Note: the PDK is modified. The flow below ran on IHP SG13G2 with a modified .lib file, in which the cells' delays, pin capacitances and power were randomly rescaled. The results are therefore not those of the original IHP SG13G2. The other PDK files (.lef, .gds, wire RC) are unchanged.

==> src/rtl/mem_arbiter.sv <==
// Arbiter sharing one single-port RAM between loader, data and fetch ports.
// One transaction at a time: IDLE -> ISSUE -> (RESP on reads) -> IDLE.
module mem_arbiter #(
  parameter int AW = 32,
  parameter int DW = 32
) (
  input  logic          clk,
  input  logic          resetn,
  input  logic          l_req,
  input  logic [AW-1:0] l_addr,
  input  logic [DW-1:0] l_wdata,
  output logic          l_gnt,
  input  logic          d_req,
  input  logic          d_we,
  input  logic [AW-1:0] d_addr,
  input  logic [DW-1:0] d_wdata,
  output logic          d_gnt,
  output logic          d_rvalid,
  output logic [DW-1:0] d_rdata,
  input  logic          i_req,
  input  logic [AW-1:0] i_addr,
  output logic          i_gnt,
  output logic          i_rvalid,
  output logic [DW-1:0] i_rdata,
  output logic          ram_we,
  output logic [AW-1:0] ram_a,
  output logic [DW-1:0] ram_wd,
  input  logic [DW-1:0] ram_rd,
  output logic          busy
);

  typedef enum logic [1:0] {IDLE = 2'd0, ISSUE = 2'd1, RESP = 2'd2} state_t;
  typedef enum logic [1:0] {OWN_NONE = 2'd0, OWN_L = 2'd1, OWN_D = 2'd2, OWN_I = 2'd3} owner_t;

  state_t        state;
  owner_t        owner;
  logic          rr_fetch;  // 0: data port favoured, 1: fetch port favoured
  logic          sel_l;
  logic          sel_d;
  logic          sel_i;
  logic          win_we;
  logic [AW-1:0] win_addr;
  logic [DW-1:0] win_wdata;

  // Both read-data buses mirror the RAM; rvalid alone qualifies them.
  assign d_rdata = ram_rd;
  assign i_rdata = ram_rd;

  // Winner selection: loader first, then round-robin between data and fetch.
  always_comb begin
    sel_l = 1'b0;
    sel_d = 1'b0;
    sel_i = 1'b0;
    if (l_req) begin
      sel_l = 1'b1;
    end else if (d_req && i_req) begin
      sel_d = ~rr_fetch;
      sel_i = rr_fetch;
    end else begin
      sel_d = d_req;
      sel_i = i_req;
    end
  end

  // Operand mux feeding the RAM registers from the selected requester.
  always_comb begin
    win_we    = 1'b0;
    win_addr  = i_addr;
    win_wdata = ram_wd;
    if (sel_l) begin
      win_we    = 1'b1;
      win_addr  = l_addr;
      win_wdata = l_wdata;
    end else if (sel_d) begin
      win_we    = d_we;
      win_addr  = d_addr;
      win_wdata = d_wdata;
    end else begin
      win_we    = 1'b0;
      win_addr  = i_addr;
      win_wdata = ram_wd;
    end
  end

  // Transaction sequencer with all outputs registered.
  always_ff @(posedge clk or negedge resetn) begin
    if (!resetn) begin
      state    <= IDLE;
      owner    <= OWN_NONE;
      rr_fetch <= 1'b0;
      ram_we   <= 1'b0;
      ram_a    <= '0;
      ram_wd   <= '0;
      l_gnt    <= 1'b0;
      d_gnt    <= 1'b0;
      i_gnt    <= 1'b0;
      d_rvalid <= 1'b0;
      i_rvalid <= 1'b0;
      busy     <= 1'b0;
    end else begin
      case (state)
        IDLE: begin
          d_rvalid <= 1'b0;
          i_rvalid <= 1'b0;
          if (l_req || d_req || i_req) begin
            ram_we <= win_we;
            ram_a  <= win_addr;
            ram_wd <= win_wdata;
            l_gnt  <= sel_l;
            d_gnt  <= sel_d;
            i_gnt  <= sel_i;
            busy   <= 1'b1;
            state  <= ISSUE;
            if (sel_d) begin
              owner    <= OWN_D;
              rr_fetch <= 1'b1;
            end else if (sel_i) begin
              owner    <= OWN_I;
              rr_fetch <= 1'b0;
            end else begin
              owner    <= OWN_L;
              rr_fetch <= rr_fetch;
            end
          end else begin
            ram_we <= 1'b0;
            l_gnt  <= 1'b0;
            d_gnt  <= 1'b0;
            i_gnt  <= 1'b0;
            busy   <= 1'b0;
          end
        end
        ISSUE: begin
          ram_we <= 1'b0;
          l_gnt  <= 1'b0;
          d_gnt  <= 1'b0;
          i_gnt  <= 1'b0;
          // ram_we still reflects the access the RAM performs on this edge
          if (ram_we) begin
            state <= IDLE;
            busy  <= 1'b0;
          end else begin
            state    <= RESP;
            d_rvalid <= (owner == OWN_D);
            i_rvalid <= (owner == OWN_I);
          end
        end
        RESP: begin
          d_rvalid <= 1'b0;
          i_rvalid <= 1'b0;
          busy     <= 1'b0;
          state    <= IDLE;
        end
        default: begin
          state    <= IDLE;
          ram_we   <= 1'b0;
          l_gnt    <= 1'b0;
          d_gnt    <= 1'b0;
          i_gnt    <= 1'b0;
          d_rvalid <= 1'b0;
          i_rvalid <= 1'b0;
          busy     <= 1'b0;
        end
      endcase
    end
  end

endmodule

==> config.mk <==
export PLATFORM = ihp-sg13g2
export DESIGN_NAME = mem_arbiter
export DESIGN_NICKNAME = d
export VERILOG_FILES = /design/src/rtl/mem_arbiter.sv
export SDC_FILE = /design/constraint.sdc
export NUM_CORES = 1
export LEC_CHECK = 0
export ABC_CLOCK_PERIOD_IN_PS = 2600
export BUFFER_PORTS_ARGS = -buffer_cell sg13g2_buf_2
export CAP_MARGIN = 10
export CORE_MARGIN = 18
export CORE_UTILIZATION = 28
export DETAILED_ROUTE_END_ITERATION = 8
export GPL_ROUTABILITY_DRIVEN = 0
export HOLD_SLACK_MARGIN = 0.03
export LIB_FILES = /design/modified/sg13g2_stdcell_typ_1p20V_25C.lib
export PLACE_DENSITY = 0.62
export SETUP_SLACK_MARGIN = 0.02
export SYNTH_ARGS = -nofsm -noshare
export SYNTH_HDL_FRONTEND = slang
export SYNTH_SLANG_ARGS = --single-unit
==> constraint.sdc <==
create_clock -name clk -period 2.6 [get_ports clk]
set_input_delay 0.39 -clock clk [delete_from_list [all_inputs] [get_ports clk]]
set_output_delay 0.39 -clock clk [all_outputs]
set_load 0.02 [all_outputs]
==> ihp-sg13g2_excerpts/config.mk <==
# From ihp-sg13g2/config.mk (excerpt)
# A value set with ?= is a default, which the design's own settings replace.
export DONT_USE_CELLS += \
sg13g2_lgcp_1 \
sg13g2_sighold \
sg13g2_slgcp_1 \
sg13g2_dfrbp_2
export MIN_ROUTING_LAYER    ?= Metal2
export MAX_ROUTING_LAYER    ?= Metal5
==> ihp-sg13g2_excerpts/tech.lef <==
# From ihp-sg13g2/lef/sg13g2_tech.lef (excerpt)
LAYER Metal1
  TYPE ROUTING ;
  DIRECTION HORIZONTAL ;
  PITCH 0.42 ;
  WIDTH 0.16 ;
END Metal1
LAYER Metal2
  TYPE ROUTING ;
  DIRECTION VERTICAL ;
  PITCH 0.48 ;
  WIDTH 0.20 ;
END Metal2
LAYER Metal3
  TYPE ROUTING ;
  DIRECTION HORIZONTAL ;
  PITCH 0.42 ;
  WIDTH 0.20 ;
END Metal3
LAYER Metal4
  TYPE ROUTING ;
  DIRECTION VERTICAL ;
  PITCH 0.48 ;
  WIDTH 0.20 ;
END Metal4
LAYER Metal5
  TYPE ROUTING ;
  DIRECTION HORIZONTAL ;
  PITCH 0.42 ;
  WIDTH 0.20 ;
END Metal5
# From ihp-sg13g2/lef/sg13g2_stdcell.lef (excerpt)
SITE CoreSite
  CLASS CORE ;
  SIZE 0.48 BY 3.78 ;
END CoreSite
==> ihp-sg13g2_excerpts/setRC.tcl <==
# From ihp-sg13g2/setRC.tcl (excerpt)
# kohm/um and pF/um, for estimates until the routed wires are extracted.
set_layer_rc -layer Metal2 -resistance 2.53519E-03 -capacitance 1.69121E-04
set_layer_rc -layer Metal3 -resistance 1.54329E-03 -capacitance 1.82832E-04
set_layer_rc -layer Metal4 -resistance 6.31424E-04 -capacitance 1.66454E-04
set_layer_rc -layer Metal5 -resistance 6.84051E-04 -capacitance 8.57431E-05
set_wire_rc -signal -resistance 2.07259E-03 -capacitance 1.73072E-04
set_wire_rc -clock -resistance 2.48603E-03 -capacitance 1.44812E-04
==> ihp-sg13g2_excerpts/modified/cells.lib <==
/* Modified .lib (not the original IHP SG13G2 values) */
/* Excerpt of the modified library that the flow read. It holds, for a selection of cell families,
   the type with the most total area after synthesis of run 1. It also covers part of the worst
   setup path after layout of run 1. Some of that path's arcs have their delay table, with only the
   index points near the path's slews and loads. Where several tables fit an arc's edges, the
   slowest sets its delay; tables that set no delay on this path are left out. The other tables are
   samples, cut to their first index points. Everything else is left out. */
/* /design/modified/sg13g2_stdcell_typ_1p20V_25C.lib (modified) */
library (sg13g2_stdcell_typ_1p20V_25C) {
  delay_model : table_lookup;
  capacitive_load_unit (1,pf);
  leakage_power_unit : "1pW";
  time_unit : "1ns";
  voltage_unit : "1V";
  nom_voltage : 1.2;
  power_lut_template (POWER_7x7ds1) {
    variable_1 : input_transition_time;
    variable_2 : total_output_net_capacitance;
  }
  lu_table_template (TIMING_DELAY_7x7ds1) {
    variable_1 : input_net_transition;
    variable_2 : total_output_net_capacitance;
  }
  power_lut_template (passive_POWER_7x1ds1) {
    variable_1 : input_transition_time;
  }
  cell (sg13g2_a221oi_1) {
    area : 14.5152;
    cell_leakage_power : 94.7136;
    pin (Y) {
      direction : "output";
      function : "!((A1*A2)+(B1*B2)+C1)";
      timing () {
        related_pin : "A2";
        timing_sense : negative_unate;
        timing_type : combinational;
        when : "(A1 * B1 * !B2 * !C1)";
        cell_rise (TIMING_DELAY_7x7ds1) {
          index_1 ("0.0186, 0.0966, 0.174, 0.3294");
          index_2 ("0.001, 0.0234, 0.039");
          values ( \
            "0.174373, 0.46787, 0.669598", \
            "0.218865, 0.51421, 0.716243", \
            "0.249091, 0.548636, 0.750991", \
            "0.294334, 0.610842, 0.815566" \
          );
        }
      }
    }
    pin (A1) {
      direction : "input";
      capacitance : 0.00370819;
    }
    pin (A2) {
      direction : "input";
      capacitance : 0.00375309;
    }
    pin (B1) {
      direction : "input";
      capacitance : 0.00365566;
    }
    pin (B2) {
      direction : "input";
      capacitance : 0.00377574;
    }
    pin (C1) {
      direction : "input";
      capacitance : 0.00356988;
    }
  }
  cell (sg13g2_and2_1) {
    area : 9.072;
    cell_leakage_power : 112.84;
    pin (X) {
      direction : "output";
      function : "(A*B)";
      timing () {
        related_pin : "A";
        timing_sense : positive_unate;
        timing_type : combinational;
        cell_rise (TIMING_DELAY_7x7ds1) {
          index_1 ("0.0186, 0.0966, 0.174");
          index_2 ("0.001, 0.0234, 0.039");
          values ( \
            "0.105413, 0.21478, 0.284268", \
            "0.156595, 0.26751, 0.336876", \
            "0.190181, 0.30241, 0.372136" \
          );
        }
      }
    }
    pin (A) {
      direction : "input";
      capacitance : 0.00312735;
    }
    pin (B) {
      direction : "input";
      capacitance : 0.00311943;
    }
  }
  cell (sg13g2_buf_1) {
    area : 7.2576;
    cell_leakage_power : 52.9522;
    pin (X) {
      direction : "output";
      function : "A";
      timing () {
        related_pin : "A";
        timing_sense : positive_unate;
        timing_type : combinational;
        cell_fall (TIMING_DELAY_7x7ds1) {
          index_1 ("0.0186, 0.0966, 0.174");
          index_2 ("0.0234, 0.039, 0.0648");
          values ( \
            "0.137022, 0.181323, 0.254213", \
            "0.180513, 0.224898, 0.297847", \
            "0.207599, 0.252123, 0.325266" \
          );
        }
      }
    }
    pin (A) {
      direction : "input";
      capacitance : 0.00276134;
    }
  }
  cell (sg13g2_buf_2) {
    area : 9.072;
    pin (X) {
      direction : "output";
      function : "A";
      timing () {
        related_pin : "A";
        timing_sense : positive_unate;
        timing_type : combinational;
        cell_fall (TIMING_DELAY_7x7ds1) {
          index_1 ("0.0966, 0.174, 0.3294, 0.6408");
          index_2 ("0.001, 0.0468, 0.078, 0.1296");
          values ( \
            "0.123607, 0.203389, 0.248122, 0.321076", \
            "0.153901, 0.236102, 0.281029, 0.353971", \
            "0.196639, 0.284883, 0.329736, 0.402595", \
            "0.254469, 0.353764, 0.399857, 0.471871" \
          );
        }
      }
    }
    pin (A) {
      direction : "input";
      capacitance : 0.0031955;
    }
  }
  cell (sg13g2_dfrbpq_1) {
    area : 48.9888;
    cell_leakage_power : 239.943;
    pin (Q) {
      direction : "output";
      function : "IQ";
      timing () {
        related_pin : "CLK";
        timing_sense : non_unate;
        timing_type : rising_edge;
        cell_fall (TIMING_DELAY_7x7ds1) {
          index_1 ("0.0186, 0.0966");
          index_2 ("0.001, 0.0234");
          values ( \
            "0.217542, 0.294856", \
            "0.270571, 0.348063" \
          );
        }
      }
    }
    pin (CLK) {
      direction : "input";
      capacitance : 0.00304665;
      internal_power () {
        rise_power (passive_POWER_7x1ds1) {
          index_1 ("0.0186, 0.0966, 0.174");
          values ( \
            "0.0159074, 0.0153511, 0.0153891" \
          );
        }
      }
    }
    pin (D) {
      direction : "input";
      capacitance : 0.00156158;
    }
    pin (RESET_B) {
      direction : "input";
      capacitance : 0.00559533;
    }
    ff (IQ,IQN) {
      clear : "RESET_B'";
      clocked_on : "CLK";
      next_state : "D";
    }
  }
  cell (sg13g2_inv_1) {
    area : 5.4432;
    cell_leakage_power : 42.8422;
    pin (Y) {
      direction : "output";
      function : "!(A)";
      timing () {
        related_pin : "A";
        timing_sense : negative_unate;
        timing_type : combinational;
        cell_rise (TIMING_DELAY_7x7ds1) {
          index_1 ("0.0186, 0.0966");
          index_2 ("0.001, 0.0234, 0.039");
          values ( \
            "0.0269398, 0.111215, 0.167859", \
            "0.0521818, 0.166866, 0.225768" \
          );
        }
      }
    }
    pin (A) {
      direction : "input";
      capacitance : 0.00278143;
    }
  }
  cell (sg13g2_mux2_1) {
    area : 18.144;
    cell_leakage_power : 133.023;
    pin (X) {
      direction : "output";
      function : "(!S*A0)+(S*A1)";
      timing () {
        related_pin : "A0";
        timing_sense : positive_unate;
        timing_type : combinational;
        cell_rise (TIMING_DELAY_7x7ds1) {
          index_1 ("0.0186, 0.0966");
          index_2 ("0.001, 0.0234");
          values ( \
            "0.0956479, 0.181146", \
            "0.138643, 0.224544" \
          );
        }
      }
      internal_power () {
        related_pin : "S";
        rise_power (POWER_7x7ds1) {
          index_1 ("0.0186, 0.0966");
          index_2 ("0.001, 0.0234");
          values ( \
            "0.0158843, 0.0165504", \
            "0.0157245, 0.0163568" \
          );
        }
      }
    }
    pin (A0) {
      direction : "input";
      capacitance : 0.00244688;
    }
    pin (A1) {
      direction : "input";
      capacitance : 0.00253846;
    }
    pin (S) {
      direction : "input";
      capacitance : 0.00444427;
    }
  }
  cell (sg13g2_nand2_1) {
    area : 7.2576;
    cell_leakage_power : 56.8719;
    pin (Y) {
      direction : "output";
      function : "!(A*B)";
      timing () {
        related_pin : "B";
        timing_sense : negative_unate;
        timing_type : combinational;
        cell_fall (TIMING_DELAY_7x7ds1) {
          index_1 ("0.0966, 0.174");
          index_2 ("0.0234, 0.039, 0.0648");
          values ( \
            "0.259144, 0.360359, 0.526024", \
            "0.308284, 0.414483, 0.582421" \
          );
        }
      }
    }
    pin (A) {
      direction : "input";
      capacitance : 0.00279935;
    }
    pin (B) {
      direction : "input";
      capacitance : 0.00288878;
    }
  }
  cell (sg13g2_nor2_1) {
    area : 7.2576;
    cell_leakage_power : 43.1202;
    pin (Y) {
      direction : "output";
      function : "!(A+B)";
      timing () {
        related_pin : "A";
        timing_sense : negative_unate;
        timing_type : combinational;
        cell_rise (TIMING_DELAY_7x7ds1) {
          index_1 ("0.0186, 0.0966");
          index_2 ("0.001, 0.0234, 0.039");
          values ( \
            "0.0381726, 0.157354, 0.239053", \
            "0.0597056, 0.185676, 0.26765" \
          );
        }
      }
    }
    pin (A) {
      direction : "input";
      capacitance : 0.00270621;
    }
    pin (B) {
      direction : "input";
      capacitance : 0.00259796;
    }
  }
  cell (sg13g2_o21ai_1) {
    area : 9.072;
    cell_leakage_power : 105.111;
    pin (Y) {
      direction : "output";
      function : "!((A1+A2)*B1)";
      timing () {
        related_pin : "A1";
        timing_sense : negative_unate;
        timing_type : combinational;
        cell_fall (TIMING_DELAY_7x7ds1) {
          index_1 ("0.0966, 0.174, 0.3294");
          index_2 ("0.001, 0.0234");
          values ( \
            "0.0944437, 0.227756", \
            "0.115953, 0.266124", \
            "0.143796, 0.328368" \
          );
        }
      }
      internal_power () {
        related_pin : "B1";
        rise_power (POWER_7x7ds1) {
          index_1 ("0.0186, 0.0966, 0.174");
          index_2 ("0.001, 0.0234");
          values ( \
            "0.00181245, 0.00236207", \
            "0.00164831, 0.00210947", \
            "0.001807, 0.00195466" \
          );
        }
      }
    }
    pin (A1) {
      direction : "input";
      capacitance : 0.00354013;
    }
    pin (A2) {
      direction : "input";
      capacitance : 0.00350763;
    }
    pin (B1) {
      direction : "input";
      capacitance : 0.00337011;
    }
  }
  cell (sg13g2_or3_1) {
    area : 12.7008;
    cell_leakage_power : 75.5923;
    pin (X) {
      direction : "output";
      function : "(A+B+C)";
      timing () {
        related_pin : "A";
        timing_sense : positive_unate;
        timing_type : combinational;
        cell_rise (TIMING_DELAY_7x7ds1) {
          index_1 ("0.0186, 0.0966, 0.174");
          index_2 ("0.001, 0.0234, 0.039");
          values ( \
            "0.0742399, 0.152027, 0.202293", \
            "0.121258, 0.199499, 0.249719", \
            "0.153225, 0.232721, 0.282898" \
          );
        }
      }
    }
    pin (A) {
      direction : "input";
      capacitance : 0.00316496;
    }
    pin (B) {
      direction : "input";
      capacitance : 0.00308371;
    }
    pin (C) {
      direction : "input";
      capacitance : 0.00293176;
    }
  }
}
The following results are with the modified .lib, not the original.
The excerpt's cells in the synthesized netlist of run 1
{"cell_type": "dfrbpq_1", "n": 76, "total_area_um2": 3723.1}
{"cell_type": "mux2_1", "n": 64, "total_area_um2": 1161.2}
{"cell_type": "o21ai_1", "n": 67, "total_area_um2": 607.8}
{"cell_type": "buf_1", "n": 83, "total_area_um2": 602.4}
{"cell_type": "a221oi_1", "n": 33, "total_area_um2": 479.0}
{"cell_type": "and2_1", "n": 33, "total_area_um2": 299.4}
{"cell_type": "nand2_1", "n": 36, "total_area_um2": 261.3}
{"cell_type": "buf_2", "n": 6, "total_area_um2": 54.4}
{"cell_type": "nor2_1", "n": 7, "total_area_um2": 50.8}
{"cell_type": "inv_1", "n": 5, "total_area_um2": 27.2}
{"cell_type": "or3_1", "n": 1, "total_area_um2": 12.7}
{"cell_type": "other types (11)", "n": 29, "total_area_um2": 359.1}
{"cell_type": "total", "n": 440, "total_area_um2": 7638.5}

Worst setup path after layout of run 1, arc by arc
Loads are pin plus wire capacitance. Wire resistance can move a delay away from a plain table lookup.
{"block": "layout_launch", "path_kind": "register -> register", "launch_clock_arrival_ns": 0.4284}
{"cell_type": "dfrbpq_1", "pins": "CLK->Q", "edge_in_out": "rise->fall", "wire_delay_in_ns": 0.0000, "input_transition_ns": 0.0410, "fanout": 3, "load_cap_pF": 0.0151, "arc_delay_ns": 0.2813, "t_out_ns": 0.7098}
{"cell_type": "nand2_2", "pins": "B->Y", "edge_in_out": "fall->rise", "wire_delay_in_ns": 0.0002, "input_transition_ns": 0.0766, "fanout": 6, "load_cap_pF": 0.0291, "arc_delay_ns": 0.1437, "t_out_ns": 0.8536}
{"cell_type": "nand2_1", "pins": "B->Y", "edge_in_out": "rise->fall", "wire_delay_in_ns": 0.0002, "input_transition_ns": 0.1234, "fanout": 4, "load_cap_pF": 0.0271, "arc_delay_ns": 0.3000, "t_out_ns": 1.1538}
{"cell_type": "buf_2", "pins": "A->X", "edge_in_out": "fall->fall", "wire_delay_in_ns": 0.0006, "input_transition_ns": 0.2668, "fanout": 8, "load_cap_pF": 0.0513, "arc_delay_ns": 0.2707, "t_out_ns": 1.4251}
{"cell_type": "buf_1", "pins": "A->X", "edge_in_out": "fall->fall", "wire_delay_in_ns": 0.0021, "input_transition_ns": 0.1154, "fanout": 5, "load_cap_pF": 0.0248, "arc_delay_ns": 0.1909, "t_out_ns": 1.6180}
{"cell_type": "a221oi_1", "pins": "A2->Y", "edge_in_out": "fall->rise", "wire_delay_in_ns": 0.0001, "input_transition_ns": 0.1060, "fanout": 1, "load_cap_pF": 0.0060, "arc_delay_ns": 0.2881, "t_out_ns": 1.9062}
{"cell_type": "o21ai_1", "pins": "A1->Y", "edge_in_out": "rise->fall", "wire_delay_in_ns": 0.0000, "input_transition_ns": 0.2154, "fanout": 1, "load_cap_pF": 0.0038, "arc_delay_ns": 0.1431, "t_out_ns": 2.0494}
{"block": "layout_path_end", "arrival_time_ns": 2.0494, "t_required_ns": 2.8446, "path_slack_ns": 0.7952}

The following results are with the modified .lib, not the original.
==> flow_summary.json, run 1 <==
{
  "path_cells": "nand2_2, nand2_1, buf_2, buf_1, a221oi_1, o21ai_1",
  "yosysTopAreaCell": "dfrbpq_1",
  "drt-total-wl_um": 23000,
  "cts_root_buf": "buf_8",
  "vias_per_cell": 5.82,
  "grt.total_usage": 0.0749,
  "timing.rr.start": "rr_fetch",
  "tightestPinTransition_ns": 0.325,
  "start_kind": "flip-flop",
  "maxSlewHeadroom": 0.870,
  "synth_compound_area_frac": 0.153,
  "grt_max_degree": 17,
  "die_w_um": 201,
  "holdCritStartpoint": "l_addr[31]",
  "rows": 43,
  "critPathRequiredTime_ns": 2.84,
  "grt_pass1_wl_um": 33200,
  "leakage_nw": 686,
  "drtAntennaViolNets": 0,
  "syn-cell-area_um2": 7640,
  "areaGrowthSynthToFinish_pct": 34.0,
  "io_buffer_count": 236,
  "ys_ff_latch": 76,
  "cts_tree": "done",
  "rsz0062_at_grt": "false",
  "violations": "fanout limit",
  "synth_comb_area_leader": "compound AO/OA/AOI/OAI gates",
  "skew_ns": 0.00595,
  "final_common_cell": "buf_2",
  "synth.avg_cell_area_um2": 17.4,
  "end_kind": "flip-flop",
  "cts_setup_buffers": 0,
  "finalCritPeriodShare": 0.694,
  "clkSlewWorstSetupHoldPaths_ns": 0.04,
  "clk_latency_ns": 0.43,
  "startpoint": "rr_fetch",
  "clock_path_buffers": 2,
  "drt_pass1_iterations": 5,
  "setup_tns_ns": 0,
  "ctsResizeCount": 0,
  "dieArea_um2": 40500,
  "wl_metal4_um": 573,
  "post-route-drc-count": 0,
  "placed_area_um2": 9450,
  "synth.top_cell.area_share": 0.487,
  "num_vias": 3864,
  "drt_iter0_drc": 160,
  "drive_gt1_frac": 0.401,
  "grt_pass1_vias": 4304,
  "drv_slew": 0,
  "chipHeight_um": 201,
  "fanout_violations": 1,
  "cts_made_buffers": 17,
  "fin_area_um2": 10200,
  "status": "finished, violations left",
  "holdBufCountCts": 0,
  "avgRoutedWirePerCell_um": 34.7,
  "min_path_type": "in2reg",
  "fmax_mhz": 554,
  "nets": 860,
  "crit_buf_inv": 2,
  "yosysWarnings": 1,
  "synthXorXnorAreaFrac": 0,
  "synthMuxAreaShare": 0.152,
  "slowest_delay_ns": 0.30,
  "final_hold_viol_count": 0,
  "yosysSeqAreaShare": 0.487,
  "dpl.hpwl_um": 19400,
  "synthTopCellsByArea": "dfrbpq_1 49%, mux2_1 15%, o21ai_1 8.0%",
  "cellPowerDensity_nw_per_um2": 699,
  "setup_viol": 0,
  "arrival_ns": 2.05,
  "cp_top_family": "buffers and inverters",
  "ys_types": 22,
  "cts-htree-levels": 4,
  "path_max_fanout": 8,
  "wl_metal3_um": 10700,
  "r2r_setup_slack_ns": 0.80,
  "drv_cap": 0,
  "diodes": 0,
  "ios": 333,
  "syn_inst": 440,
  "worstSetupPathType": "reg2reg",
  "clkSinkCount": 76,
  "initial_utilization": 0.285,
  "grt_overflow": 0,
  "cpMaxStageDelayCell": "nand2_1",
  "core_um2": 26800,
  "layout_common_cells": "246 x buf_2, 76 x dfrbpq_1, 67 x o21ai_1",
  "n_tap_cell": 0,
  "yosys.area_share.simple": 0.0941,
  "period_minus_slack_ns": 1.80,
  "synth_nets": 638,
  "wl_metal2_um": 11800,
  "antenna_found_initial": 0,
  "ir_drop_v": 0.0110
}
## layer usage
metal / track usage / up-vias / share of wire
Metal1: - / 2001 / -
Metal5: 0 / - / 0
Metal3: 0.123 / 112 / 0.46
Metal2: 0.179 / 1751 / 0.51
Metal4: 0.00274 / 0 / 0.025
## power by group
part | switching, mW | internal (mW)
Combinational | 1.05 | 1.01
Clock | 0.441 | 1.02
Sequential | 0.213 | 3.42
## sequential cells by signal (all words and copies together), names as in the netlist
register  cells
i_gnt         1
d_gnt         1
i_rvalid      1
rr_fetch      1
l_gnt         1
state         2
busy          1
ram_wd       32
owner         2
d_rvalid      1
ram_a        32
ram_we        1
## layout make-up
cell class,count,area [um2]
fill,1723,16500
sequential,76,3720
multi-input combinational,259,3050
timing repair buffer,302,2640
clock buffer,21,786
inverter,6,38.1
## synth_stat cells, drive strengths merged
| library cell | count |
|---|---|
| buf | 99 |
| dfrbpq | 76 |
| o21ai | 67 |
| mux2 | 64 |
| nand2 | 37 |
| a221oi | 33 |
| and2 | 33 |
| nor2 | 7 |
| inv | 6 |
| a21oi | 4 |
| nand2b | 4 |
| a22oi | 3 |
| nor2b | 2 |
| nor3 | 2 |
| a21o | 1 |
| nor4 | 1 |
| or3 | 1 |
## tightest hold or removal path, cell delays in order
cell and delay [ns]:
buf_2 0.07, o21ai_1 0.11, o21ai_1 0.08
## path summary, 6_finish.rpt
kind,depth (start not counted),to
min in group asynchronous,1,ram_wd[13]
setup reg to reg,6,ram_a[1]
max in group asynchronous,3,ram_a[26]
setup / recovery,6,ram_a[1]
hold reg to reg,2,ram_a[6]
hold / removal,3,ram_a[31]
## cell families after synthesis
kind of cell           count (synthesis)
DFF                                   76
muxes                                 64
and+or+nand+nor                       87
buffers and inverters                105
AOI/OAI and AO/OA                    108
## stage by stage
stage                     utilization  power (mW)  hold slack [ns]  setup WS, ns  std cells
after floorplan                     -        4.99            0.396          1.10        440
after global placement          0.353        5.70            0.409         0.612        643
after detailed placement        0.353        5.75            0.414         0.550        643
after CTS                       0.382        7.21            0.237         0.784        664
after global routing            0.382        7.46            0.253         0.592        664
final                           0.382        7.15            0.272         0.795        664
Power figures use the tool's default switching activity.
==> inputs of run 2 (changes only) <==
--- a/config.mk
+++ b/config.mk
@@ -5,7 +5,7 @@
 export SDC_FILE = /design/constraint.sdc
 export NUM_CORES = 1
 export LEC_CHECK = 0
-export ABC_CLOCK_PERIOD_IN_PS = 2600
+export ABC_CLOCK_PERIOD_IN_PS = 1800
 export BUFFER_PORTS_ARGS = -buffer_cell sg13g2_buf_2
 export CAP_MARGIN = 10
 export CORE_MARGIN = 18
==> constraint.sdc (replaced) <==
create_clock -name clk -period 1.8 [get_ports clk]
set_input_delay 0.27 -clock clk [delete_from_list [all_inputs] [get_ports clk]]
set_output_delay 0.27 -clock clk [all_outputs]
set_load 0.02 [all_outputs]
The following results are with the modified .lib, not the original.
==> run 2 against run 1 <==
The run still ends with fanout limit unresolved. Die area did not move. Utilization rose by 1.2 points. Sequential power rose by 44%. Non-clock buffer count rose by 9. Critical path depth rose by 1. Design area rose by 3.0%. Hold slack got worse by 0.13 ns. Fmax rose by 13%. Final cell count rose by 1.4%. Via count rose by 2.3%. Count of clock-buffer cells in the layout did not move. Critical path type unchanged. Highest routed layer unchanged.
==> flow_summary.json, run 2 (same netlist as run 1, synthesis figures left out) <==
{
  "ios": 333,
  "clk_latency_ns": 0.43,
  "drive_gt1_frac": 0.426,
  "worstSetupPathType": "reg2reg",
  "cts_root_buf": "buf_8",
  "worst_r2r_endpoint": "ram_a[28]",
  "drt_iter0_drc": 198,
  "drtAntennaViolNets": 0,
  "grt_overflow": 0,
  "min_path_type": "in2reg",
  "period_minus_slack_ns": 1.60,
  "clkSinkCount": 76,
  "setup_tns_ns": 0,
  "drt_pass1_iterations": 4,
  "ir_drop_v": 0.00829,
  "diodes": 0,
  "num_vias": 3952,
  "wl_metal3_um": 10700,
  "final_util": 0.394,
  "reg_top3": "ram_a: 32 flops, ram_wd: 32 flops",
  "final_common_cell": "buf_2",
  "drt-total-wl_um": 22700,
  "start_kind": "flip-flop",
  "grt_max_degree": 17,
  "grt_pass1_vias": 4255,
  "routed.top_layer": "Metal4",
  "die_w_um": 201,
  "avgRoutedWirePerCell_um": 33.7,
  "cts-htree-levels": 4,
  "arrival_ns": 1.85,
  "dp_cells": 652,
  "cts_made_buffers": 17,
  "internal_power_mw": 8.07,
  "clock_path_buffers": 2,
  "r2r_setup_slack_ns": 0.20,
  "end_kind": "flip-flop",
  "status": "finished, violations left",
  "chipHeight_um": 201,
  "swShare": 0.236,
  "drv_cap": 0,
  "p_seq_frac": 0.495,
  "leakage_nw": 677,
  "whs_endpoint": "ram_a[24]",
  "core_um2": 26800,
  "power_frac_comb": 0.307,
  "vias_per_cell": 5.87,
  "antenna_found_initial": 0,
  "wl_metal2_um": 11400,
  "tightestPinTransition_ns": 0.323,
  "grt_pass1_wl_um": 32000,
  "critPathRequiredTime_ns": 2.04,
  "violations": "fanout limit",
  "clkSlewWorstSetupHoldPaths_ns": 0.04,
  "hold_ws_ns": 0.142,
  "timing.rr.start": "rr_fetch",
  "power_switching_mw": 2.50,
  "wl_metal4_um": 579,
  "dieArea_um2": 40500,
  "n_tap_cell": 0,
  "cellPowerDensity_nw_per_um2": 1000,
  "reg2reg_depth": 7,
  "layout_common_cells": "253 x buf_2, 76 x dfrbpq_1, 67 x o21ai_1",
  "io_buffer_count": 236,
  "initial_utilization": 0.285,
  "power.total_mw": 10.6,
  "skew_ns": 0.00377,
  "maxSlewHeadroom": 0.871,
  "nets": 869,
  "grt.total_usage": 0.0720,
  "fmax_mhz": 625,
  "path_max_fanout": 8,
  "rsz0062_at_grt": "false",
  "layout.cells.non_filler": 673,
  "cts_tree": "done",
  "fanout_violations": 1,
  "clkPwrFrac": 0.198,
  "holdCritStartpoint": "l_addr[24]",
  "areaGrowthSynthToFinish_pct": 38.1,
  "finalCritPeriodShare": 0.889,
  "rows": 43,
  "post-route-drc-count": 0,
  "hold_depth": 3,
  "drv_slew": 0,
  "final_hold_viol_count": 0,
  "setup_viol": 0,
  "holdBufCountCts": 0,
  "dpl.hpwl_um": 19100
}
-- run 2: cell count changes in the layout (fill, tap and decap cells not counted) --
| cell | delta |
|---|---|
| buf_2 | +7 |
| buf_1 | -11 |
| buf_4 | +3 |
| nand2b_1 | -1 |
| buf_8 | +8 |
| nand2b_2 | +1 |
| buf_16 | +2 |
-- run 2: area by class of cell --
| class | count | area [um2] |
|---|---|---|
| flip-flops and latches | 76 | 3720 |
| clock buffers | 21 | 786 |
| inverters | 6 | 38.1 |
| fillers | 1707 | 16200 |
| multi-input cells | 259 | 3050 |
| repair buffers | 311 | 2940 |
-- run 2: how the worst max path moves through the flow --
stage	endpoint	startpoint	cells past startpoint
3_5_place_dp	ram_a[20]	i_req	7
2_1_floorplan	ram_wd[0]	rr_fetch	7
4_1_cts	ram_a[20]	state[1]	7
6_report	ram_a[28]	rr_fetch	7
5_1_grt	ram_a[20]	rr_fetch	6
3_3_place_gp	ram_a[14]	d_req	8
-- run 2: repair_timing --
| action | 4_1_cts | 5_1_grt |
|---|---|---|
| setup buffers | 0 | 0 |
| pin swaps | 0 | 1 |
| gates resized for setup | 1 | 4 |
| setup endpoints to repair | 2 | 19 |
-- run 2: power by group through the flow --
stage          registers [mW]  logic (mW)  clock network (mW)
3_3_place_gp             5.26        3.21                   0
2_1_floorplan            5.64        1.57                   0
5_1_grt                  5.30        3.47                2.20
6_report                 5.23        3.25                2.09
4_1_cts                  5.24        3.26                2.14
3_5_place_dp             5.27        3.26                   0
-- run 2: critical path, stage by stage (launching register included) --
cell and delay, ns:
dfrbpq_1 0.28, nand2_2 0.11, buf_1 0.12, nand2_1 0.13, buf_1 0.14, buf_2 0.18
a221oi_1 0.32, o21ai_1 0.14
-- run 2: metal layers --
metal,vias up,track usage
Metal1,2009,-
Metal2,1822,0.169
Metal3,121,0.121
Metal4,0,0.00274
Metal5,-,0
-- run 2: through the flow --
step / setup slack [ns] / cell area [um2]
2_1_floorplan: 0.382 / 7640
3_3_place_gp: 0.0318 / 9740
3_5_place_dp: -0.0516 / 9740
4_1_cts: 0.0262 / 10500
5_1_grt: 0.0348 / 10500
6_report: 0.199 / 10500
==> inputs of run 3 (changes only) <==
--- a/config.mk
+++ b/config.mk
@@ -5,6 +5,7 @@
 export SDC_FILE = /design/constraint.sdc
 export NUM_CORES = 1
 export LEC_CHECK = 0
+export ABC_AREA = 1
 export ABC_CLOCK_PERIOD_IN_PS = 1800
 export BUFFER_PORTS_ARGS = -buffer_cell sg13g2_buf_2
 export CAP_MARGIN = 10
@@ -14,7 +15,7 @@
 export GPL_ROUTABILITY_DRIVEN = 0
 export HOLD_SLACK_MARGIN = 0.03
 export LIB_FILES = /design/modified/sg13g2_stdcell_typ_1p20V_25C.lib
-export PLACE_DENSITY = 0.62
+export PLACE_DENSITY = 0.58
 export SETUP_SLACK_MARGIN = 0.02
 export SYNTH_ARGS = -nofsm -noshare
 export SYNTH_HDL_FRONTEND = slang
The following results are with the modified .lib, not the original.
==> run 3 against run 2 <==
The run still ends with fanout limit unresolved. Synthesized area rose by 25%. Die area grew 21%. Highest routed layer unchanged. Largest power group unchanged. Largest cell class is now multi-input combinational cells. Wire length up 7.0%.
==> flow_summary.json, run 3 <==
{
  "status": "finished, violations left",
  "violations": "fanout limit",
  "dp_cells": 953,
  "ys_ff_latch": 76,
  "layout.cells.non_filler": 974,
  "fanout_violations": 1,
  "synth_nets": 945,
  "ios": 333,
  "fmax_mhz": 691,
  "hold_depth": 5,
  "timing.rr.start": "state[0]",
  "dieArea_um2": 48800,
  "skew_ns": 0.00582,
  "multiInputGateArea_um2": 4020,
  "clkSinkCount": 76,
  "num_vias": 4855,
  "clock_path_buffers": 2,
  "avgRoutedWirePerCell_um": 24.9,
  "ys.flop_type": "dfrbpq_1",
  "power_switching_mw": 2.59,
  "power.total_mw": 10.9,
  "finalCritPeriodShare": 0.804,
  "cts_root_buf": "buf_8",
  "io_buffer_count": 236,
  "internal_power_mw": 8.28,
  "diodes": 0,
  "p_seq_frac": 0.473,
  "r2r_setup_slack_ns": 0.35,
  "clk_latency_ns": 0.42,
  "swShare": 0.239,
  "areaGrowthSynthToFinish_pct": 24.6,
  "period_minus_slack_ns": 1.45,
  "core_um2": 33400,
  "worst_r2r_endpoint": "ram_wd[24]",
  "setup_tns_ns": 0,
  "power_frac_comb": 0.334,
  "leakage_nw": 873,
  "rsz0062_at_grt": "false",
  "ir_drop_v": 0.00821,
  "critPathRequiredTime_ns": 2.06,
  "holdCritStartpoint": "d_we",
  "synth.avg_cell_area_um2": 12.8,
  "wl_metal3_um": 10000,
  "worstSetupPathType": "reg2reg",
  "path_max_fanout": 8,
  "ys_types": 20,
  "grt_pass1_wl_um": 36700,
  "final_common_cell": "buf_2",
  "yosysWarnings": 1,
  "cts_setup_buffers": 0,
  "cts-htree-levels": 4,
  "dpl.hpwl_um": 20600,
  "syn_inst": 747,
  "arrival_ns": 1.70,
  "holdBufCountCts": 0,
  "cts_made_buffers": 17,
  "whs_endpoint": "ram_we",
  "antenna_found_initial": 0,
  "start_kind": "flip-flop",
  "vias_per_cell": 4.98,
  "drtAntennaViolNets": 0,
  "drive_gt1_frac": 0.321,
  "cts_tree": "done",
  "drt-total-wl_um": 24200,
  "synthTopCellsByArea": "dfrbpq_1 39%, nor2b_1 15%, nor3_1 9.5%",
  "grt_max_degree": 17,
  "maxSlewHeadroom": 0.869,
  "grt_pass1_vias": 5267,
  "grt.total_usage": 0.0668,
  "yosysTopAreaCell": "dfrbpq_1",
  "startpoint": "state[0]",
  "clkSlewWorstSetupHoldPaths_ns": 0.04,
  "post-route-drc-count": 0,
  "drt_iter0_drc": 134,
  "chipHeight_um": 221,
  "setup_viol": 0,
  "drv_slew": 0,
  "die_w_um": 221,
  "n_tap_cell": 0,
  "synth_most_common_cell": "nor2b_1",
  "reg2reg_depth": 7,
  "fin_area_um2": 11900,
  "wl_metal4_um": 600,
  "hold_ws_ns": 0.170,
  "syn-cell-area_um2": 9570,
  "cellPowerDensity_nw_per_um2": 912,
  "ys_top_cells_by_count": "163 x nor2b_1, 111 x inv_1, 102 x nor2_1",
  "end_kind": "flip-flop",
  "rows": 48,
  "placed_area_um2": 11100,
  "nets": 1170,
  "clkPwrFrac": 0.193,
  "yosysSeqAreaShare": 0.389,
  "layout_common_cells": "250 x buf_2, 163 x nor2b_1, 111 x inv_1",
  "final_hold_viol_count": 0,
  "grt_overflow": 0,
  "regArea_um2": 3720,
  "min_path_type": "in2reg",
  "nFillCells": 2272,
  "wl_metal2_um": 13600,
  "reg_top3": "ram_a: 32 flops, ram_wd: 32 flops",
  "tightestPinTransition_ns": 0.328,
  "initial_utilization": 0.286,
  "drt_pass1_iterations": 4,
  "ctsResizeCount": 0,
  "drv_cap": 0,
  "synth.top_cell.area_share": 0.389
}
==> run 3: worst max path at each step <==
stage | end | slack, ns | cells after the start
6_report | ram_wd[24] | 0.35 | 7
5_1_grt | ram_wd[0] | 0.18 | 8
4_1_cts | ram_wd[31] | 0.27 | 8
3_5_place_dp | ram_wd[31] | 0.11 | 8
3_3_place_gp | ram_wd[31] | 0.22 | 8
2_1_floorplan | ram_wd[10] | 0.69 | 9
==> run 3: per-stage QoR <==
step	setup WS, ns	util
3_3_place_gp	0.220	0.333
4_1_cts	0.272	0.357
6_report	0.352	0.357
3_5_place_dp	0.115	0.333
2_1_floorplan	0.689	-
5_1_grt	0.181	0.357
==> run 3: worst max-delay path: stages, from the launching register on <==
cell and delay (ns):
dfrbpq_1 0.30, nor2_2 0.09, inv_4 0.07, nor3_2 0.19, buf_1 0.25, buf_1 0.27
nor3_1 0.07, nor2_1 0.06
==> run 3: area by class of cell <==
cell class / instances / area share
clock buffers: 21 / 0.0659
flip-flops and latches: 76 / 0.312
repair buffers: 314 / 0.230
multi-input cells: 447 / 0.337
inverters: 116 / 0.0555
==> run 3: layer usage <==
layer / vias up / track usage / share of wire
Metal5: - / 0 / 0
Metal4: 0 / 0.00199 / 0.025
Metal3: 84 / 0.101 / 0.41
Metal2: 2068 / 0.172 / 0.56
Metal1: 2703 / - / -
==> run 3: cell families after synthesis <==
logic type / after synthesis / share of synthesized area
AND/OR/NAND/NOR: 408 / 0.382
AO/OA/AOI/OAI: 39 / 0.0373
buffers and inverters: 224 / 0.191
flip-flops: 76 / 0.389
==> run 3: power groups by stage <==
stage | Combinational (mW) | Clock [mW] | Sequential [mW]
finish | 3.63 | 2.10 | 5.14
global route | 4.00 | 2.22 | 5.21
CTS | 3.69 | 2.15 | 5.16
detailed placement | 3.69 | 0 | 5.19
global placement | 3.66 | 0 | 5.18
floorplan | 2.43 | 0 | 5.56
